**src/rtl/fetch_pkg.sv**
```systemverilog
// Shared types for the fetch/decode boundary.
package fetch_pkg;

  // One buffered instruction: its PC and the 32-bit encoding.
  typedef struct packed {
    logic [31:0] pc;
    logic [31:0] inst;
  } fifo_entry_t;

  // Encoding presented on a slot that holds no real instruction.
  localparam logic [31:0] NOP_INST = 32'd0;

endpackage

```
**src/rtl/inst_fifo_mem.sv**
```systemverilog
// Instruction buffer storage: two write ports, two asynchronous read ports.
// The two write addresses are always distinct, so no write-write conflict.
module inst_fifo_mem
  import fetch_pkg::*;
#(
  parameter int DEPTH  = 16,
  parameter int ADDR_W = 4
) (
  input  logic              clk,
  input  logic              we1,
  input  logic [ADDR_W-1:0] waddr1,
  input  fifo_entry_t       wdata1,
  input  logic              we2,
  input  logic [ADDR_W-1:0] waddr2,
  input  fifo_entry_t       wdata2,
  input  logic [ADDR_W-1:0] raddr1,
  input  logic [ADDR_W-1:0] raddr2,
  output fifo_entry_t       rdata1,
  output fifo_entry_t       rdata2
);

  fifo_entry_t mem [DEPTH];

  // Storage is deliberately not reset; validity is tracked by the count.
  always_ff @(posedge clk) begin
    if (we1) mem[waddr1] <= wdata1;
    if (we2) mem[waddr2] <= wdata2;
  end

  assign rdata1 = mem[raddr1];
  assign rdata2 = mem[raddr2];

endmodule

```
**src/rtl/inst_fifo_dual.sv**
```systemverilog
// Dual-issue instruction FIFO between fetch and decode.
// Handshake: fetch presents write_en1 (and write_en2 behind it) and the
// pair is taken only when full was low at the start of the cycle; decode
// sees read_valid1/2 and pops with read_en1 (read_en2 only alongside
// read_en1). Pops beyond the number of valid entries are ignored, and
// flush/rst discard every request of that cycle.
module inst_fifo_dual
  import fetch_pkg::*;
#(
  parameter int DEPTH  = 16,
  parameter int ADDR_W = 4
) (
  input  logic        clk,
  input  logic        rst,
  input  logic        flush,
  input  logic        write_en1,
  input  logic        write_en2,
  input  logic [31:0] write_inst1,
  input  logic [31:0] write_addr1,
  input  logic [31:0] write_inst2,
  input  logic [31:0] write_addr2,
  input  logic        read_en1,
  input  logic        read_en2,
  output logic [31:0] read_inst1,
  output logic [31:0] read_addr1,
  output logic        read_valid1,
  output logic [31:0] read_inst2,
  output logic [31:0] read_addr2,
  output logic        read_valid2,
  output logic        empty,
  output logic        almost_empty,
  output logic        full
);

  localparam logic [ADDR_W:0] CNT_ONE  = (ADDR_W+1)'(1);
  localparam logic [ADDR_W:0] CNT_TWO  = (ADDR_W+1)'(2);
  localparam logic [ADDR_W:0] CNT_FULL = (ADDR_W+1)'(DEPTH - 1);

  logic [ADDR_W-1:0] wr_ptr;
  logic [ADDR_W-1:0] rd_ptr;
  logic [ADDR_W:0]   count;
  logic [1:0]        push_n;
  logic [1:0]        pop_n;
  logic              hold;
  fifo_entry_t       wdata1;
  fifo_entry_t       wdata2;
  fifo_entry_t       rdata1;
  fifo_entry_t       rdata2;

  assign full  = (count >= CNT_FULL);
  assign hold  = rst | flush;

  // Number of entries accepted and retired this cycle.
  always_comb begin
    push_n = 2'd0;
    pop_n  = 2'd0;
    if (!full && write_en1) push_n = write_en2 ? 2'd2 : 2'd1;
    if (read_en1) begin
      if (read_en2 && (count >= CNT_TWO)) pop_n = 2'd2;
      else if (count >= CNT_ONE)          pop_n = 2'd1;
    end
  end

  assign wdata1 = '{pc: write_addr1, inst: write_inst1};
  assign wdata2 = '{pc: write_addr2, inst: write_inst2};

  inst_fifo_mem #(
    .DEPTH  (DEPTH),
    .ADDR_W (ADDR_W)
  ) u_mem (
    .clk    (clk),
    .we1    (!hold && (push_n != 2'd0)),
    .waddr1 (wr_ptr),
    .wdata1 (wdata1),
    .we2    (!hold && (push_n == 2'd2)),
    .waddr2 (wr_ptr + ADDR_W'(1)),
    .wdata2 (wdata2),
    .raddr1 (rd_ptr),
    .raddr2 (rd_ptr + ADDR_W'(1)),
    .rdata1 (rdata1),
    .rdata2 (rdata2)
  );

  // Pointer and occupancy update; reset beats flush beats traffic.
  always_ff @(posedge clk) begin
    if (hold) begin
      wr_ptr <= '0;
      rd_ptr <= '0;
      count  <= '0;
    end else begin
      wr_ptr <= wr_ptr + ADDR_W'(push_n);
      rd_ptr <= rd_ptr + ADDR_W'(pop_n);
      count  <= count + (ADDR_W+1)'(push_n) - (ADDR_W+1)'(pop_n);
    end
  end

  assign read_valid1  = (count >= CNT_ONE);
  assign read_valid2  = (count >= CNT_TWO);
  assign read_inst1   = read_valid1 ? rdata1.inst : NOP_INST;
  assign read_addr1   = read_valid1 ? rdata1.pc   : 32'd0;
  assign read_inst2   = read_valid2 ? rdata2.inst : NOP_INST;
  assign read_addr2   = read_valid2 ? rdata2.pc   : 32'd0;
  assign empty        = (count == '0);
  assign almost_empty = (count <= CNT_ONE);

endmodule

```
**config.mk**
```make
export PLATFORM = ihp-sg13g2
export DESIGN_NAME = inst_fifo_dual
export DESIGN_NICKNAME = d
export VERILOG_FILES = /design/src/rtl/fetch_pkg.sv /design/src/rtl/inst_fifo_mem.sv /design/src/rtl/inst_fifo_dual.sv
export SDC_FILE = /design/constraint.sdc
export NUM_CORES = 2
export LEC_CHECK = 0
export CORE_ASPECT_RATIO = 0.9
export CORE_MARGIN = 22
export CORE_UTILIZATION = 45
export CTS_CLUSTER_SIZE = 8
export DETAILED_ROUTE_END_ITERATION = 7
export DONT_BUFFER_PORTS = 1
export PLACE_DENSITY_LB_ADDON = 0.08
export SLEW_MARGIN = 10
export SYNTH_ARGS = -nofsm -noshare
export SYNTH_HDL_FRONTEND = slang
export SYNTH_HIERARCHICAL = 1
export SYNTH_SLANG_ARGS = --single-unit
```
**constraint.sdc**
```tcl
create_clock -name clk -period 1.4 [get_ports clk]
set_input_delay 0.14 -clock clk [delete_from_list [all_inputs] [get_ports clk]]
set_output_delay 0.14 -clock clk [all_outputs]
set_load 0.05 [all_outputs]
```
==> reports/results.ini <==
[run_status]
outcome = finished with violations
violations = fanout limit, setup timing

[synth]
synthMuxAreaShare = 0.467
synth_comb_area_leader = multiplexers
synthCells = 4955
synthSimpleGateAreaFrac = 0.0266
syn_area_um2 = 121000
synthFlopType = dfrbpq_1
synth-seq-cells = 1037
yosysSeqAreaShare = 0.419
avgSynthCellArea_um2 = 24.5
synth_compound_area_frac = 0.0242
yosys_warnings = 4
synthXorXnorAreaFrac = 0.00227
ys_types = 38

[timing]
worst_pin_slew_ps = 392
slew_headroom = 0.844
finClkSkew_ps = 23.4
setup_viol = 1159
fmax_mhz = 487
period_needed_ps = 2060
drv_slew = 0
min_period_over_period = 1.47
setup_slack_ps = -655
grt_setup_unrepaired = true
drv_fanout = 1
hold_viol_final = 0

[power]
ir_worst_vdd_mv = 18.7
power.switching_w = 0.0171
p_leak_nw = 8400
p_per_area_nw_per_um2 = 531
p_clk_frac = 0.342
internal_power_w = 0.0676
p_sw_frac = 0.202
p_comb_frac = 0.145
seqPwrFrac = 0.513

[critical_path]
worstPathRequired_ps = 1260
critPathCaptureType = output pin
path_class = reg -> out
path_max_fanout = 8
cpMaxStageDelayCell = mux4_1
reg2reg_depth = 12
slowest_delay_ps = 250
arrival_ps = 1920
r2r_start = count[2]
cp_cell_sequence = nand2_2, xnor2_1, buf_8, buf_16, buf_8, buf_16, buf_16, mux4_1, a22oi_1, nand2_2, and2_2
cp-startpoint = rd_ptr[0]
crit_top_cell = buf_16
start_kind = register
r2r_slack_ps = -360

[die]
die_area_um2 = 317000
rows = 130
floorplan.initialDensity = 0.451
die_w_um = 591
core_region_area_um2 = 269000
ioPinCount = 268
fp.dieH_um = 537
num_tap_cells = 0

[layout]
layout.cells.non_filler = 6968
nets = 7102
final_common_cell = mux2_1
layout_common_cells = 2048 x mux2_1, 1037 x tiehi, 1030 x dfrbpq_1, 512 x mux4_1, 477 x buf_1
final_util = 0.593
fillers = 12800
syn2layout_area_growth_pct = 31.5
drive_gt1_frac = 0.188
antennaDiodeCount = 0
multiInputGateArea_um2 = 63600
seq_area_um2 = 50800

[min_path]
worstHoldStart = write_en2
worstHoldPathType = in -> reg
hold_depth = 5

[clock_network]
cts_tree = built
clock-root-buffer = buf_16
clk_latency_ps = 440
htree_num_levels = 5
clk_path_buf_depth = 4
cts-buffers-inserted = 179
clk_pin_slew_ps = 30
cts_sinks = 1037

[detailed_routing]
post_drt_via_cell_ratio = 6.61
drt_iter0_drc = 2189
dr.pass1.iters = 5
post-route-drc-count = 0
wire_per_inst_um = 47.6
routed_wl_um = 332000
vias = 46100
final_antenna_net_count = 0

[grt]
grt_overflow = 0
grt_antenna_before_repair = 5
track_usage = 0.127
grt_max_degree = 17
grt_pass1_wl_um = 449000
grt_pass1_vias = 48300

[placement]
preCtsSetupSlack_ps = -479
dp.cells = 6236
dp_hpwl_um = 237000
place.gp.congestion = 0.504
io_buffers = 0

[flow_run]
maxCapViolations = 0

-- repair_timing --
| item | in CTS | in global routing |
|---|---|---|
| endpoints found under the hold margin | 1036 | 0 |
| setup buffers | 121 | 49 |
| gates resized for setup | 497 | 114 |
| setup endpoints to repair | 1163 | 1161 |
| hold buffers | 132 | 0 |
| pin swaps | 202 | 141 |
-- cells by family (layout without fill, tap and decap cells) --
| family | Yosys count | count (layout) |
|---|---|---|
| DFF | 1037 | 1037 |
| other | 2 | 1037 |
| and+or+nand+nor | 367 | 367 |
| buffers and inverters | 698 | 1676 |
| muxes | 2560 | 2560 |
| AOI/OAI and AO/OA | 272 | 272 |
| xor gates and xnor gates | 19 | 19 |
-- sequential cells by signal, indices dropped and copies added, names as in the netlist --
signal	flops
count	5
u_mem/mem	1024
wr_ptr	4
rd_ptr	4
-- layer usage --
layer,share of wire,wire length [um],global-route usage
Metal5,0.00024,81,0
Metal4,0.016,5150,0.00156
Metal3,0.48,158000,0.221
Metal2,0.51,169000,0.292
-- power by group through the flow --
stage	registers, W	logic (W)	clock network [W]
final	0.0434	0.0123	0.0290
after global routing	0.0436	0.0131	0.0302
after floorplan	0.0433	0.00824	0
after CTS	0.0434	0.0119	0.0290
after detailed placement	0.0437	0.0106	0
after global placement	0.0437	0.0105	0
-- area by class of cell --
type                       instances  area share
multi-input combinational       3218       0.399
tie                             1037      0.0472
timing repair buffer            1485       0.183
sequential                      1037       0.319
inverter                           9    0.000387
clock buffer                     182      0.0516
-- cell usage after synthesis (2+ instances only) --
| master | number | area [um2] |
|---|---|---|
| mux4_1 | 512 | 19500 |
| buf_1 | 351 | 2550 |
| or4_1 | 2 | 29.0 |
| nand3_1 | 8 | 72.6 |
| nor3_2 | 10 | 163 |
| dfrbpq_1 | 1037 | 50800 |
| xnor2_1 | 10 | 145 |
| and2_1 | 132 | 1200 |
| nor2b_1 | 5 | 45.4 |
| nor4_2 | 2 | 43.5 |
| inv_1 | 8 | 43.5 |
| nor2_1 | 22 | 160 |
| xor2_1 | 9 | 131 |
| nand3b_1 | 3 | 38.1 |
| mux2_1 | 2048 | 37200 |
| nor2_2 | 21 | 229 |
| nand2_2 | 3 | 32.7 |
| a21o_1 | 2 | 25.4 |
| a21oi_1 | 5 | 45.4 |
| nand2_1 | 141 | 1020 |
| buf_8 | 75 | 1770 |
| nand4_1 | 2 | 21.8 |
| tiehi | 2 | 14.5 |
| nand2b_1 | 7 | 63.5 |
| o21ai_1 | 6 | 54.4 |
| a22oi_1 | 257 | 2790 |
| buf_2 | 139 | 1260 |
| nor4_1 | 3 | 32.7 |
| buf_4 | 124 | 1800 |
-- critical path: cells and delay by family (launching register included) --
family	cells	cell delay (ps)
mux	1	250
buf+inv	5	480
xor+xnor	1	130
compound gates	1	120
flops	1	190
simple gates	3	290
-- worst paths after layout --
path	end
setup / recovery	read_inst2[22]
hold / removal	count[3]
setup reg to reg	u_mem/mem[14][60]
hold reg to reg	count[3]
-- per-stage QoR --
stage	power [W]	hold WS [ps]	setup TNS, ps	instance area [um2]
after floorplan	0.0516	307	-15840	130000
after global placement	0.0542	276	-364580	139000
after detailed placement	0.0543	278	-369550	139000
after CTS	0.0843	15.9	-390000	156000
after global routing	0.0868	33.7	-501400	160000
final	0.0847	177	-320580	160000
Power figures use the tool's default switching activity.
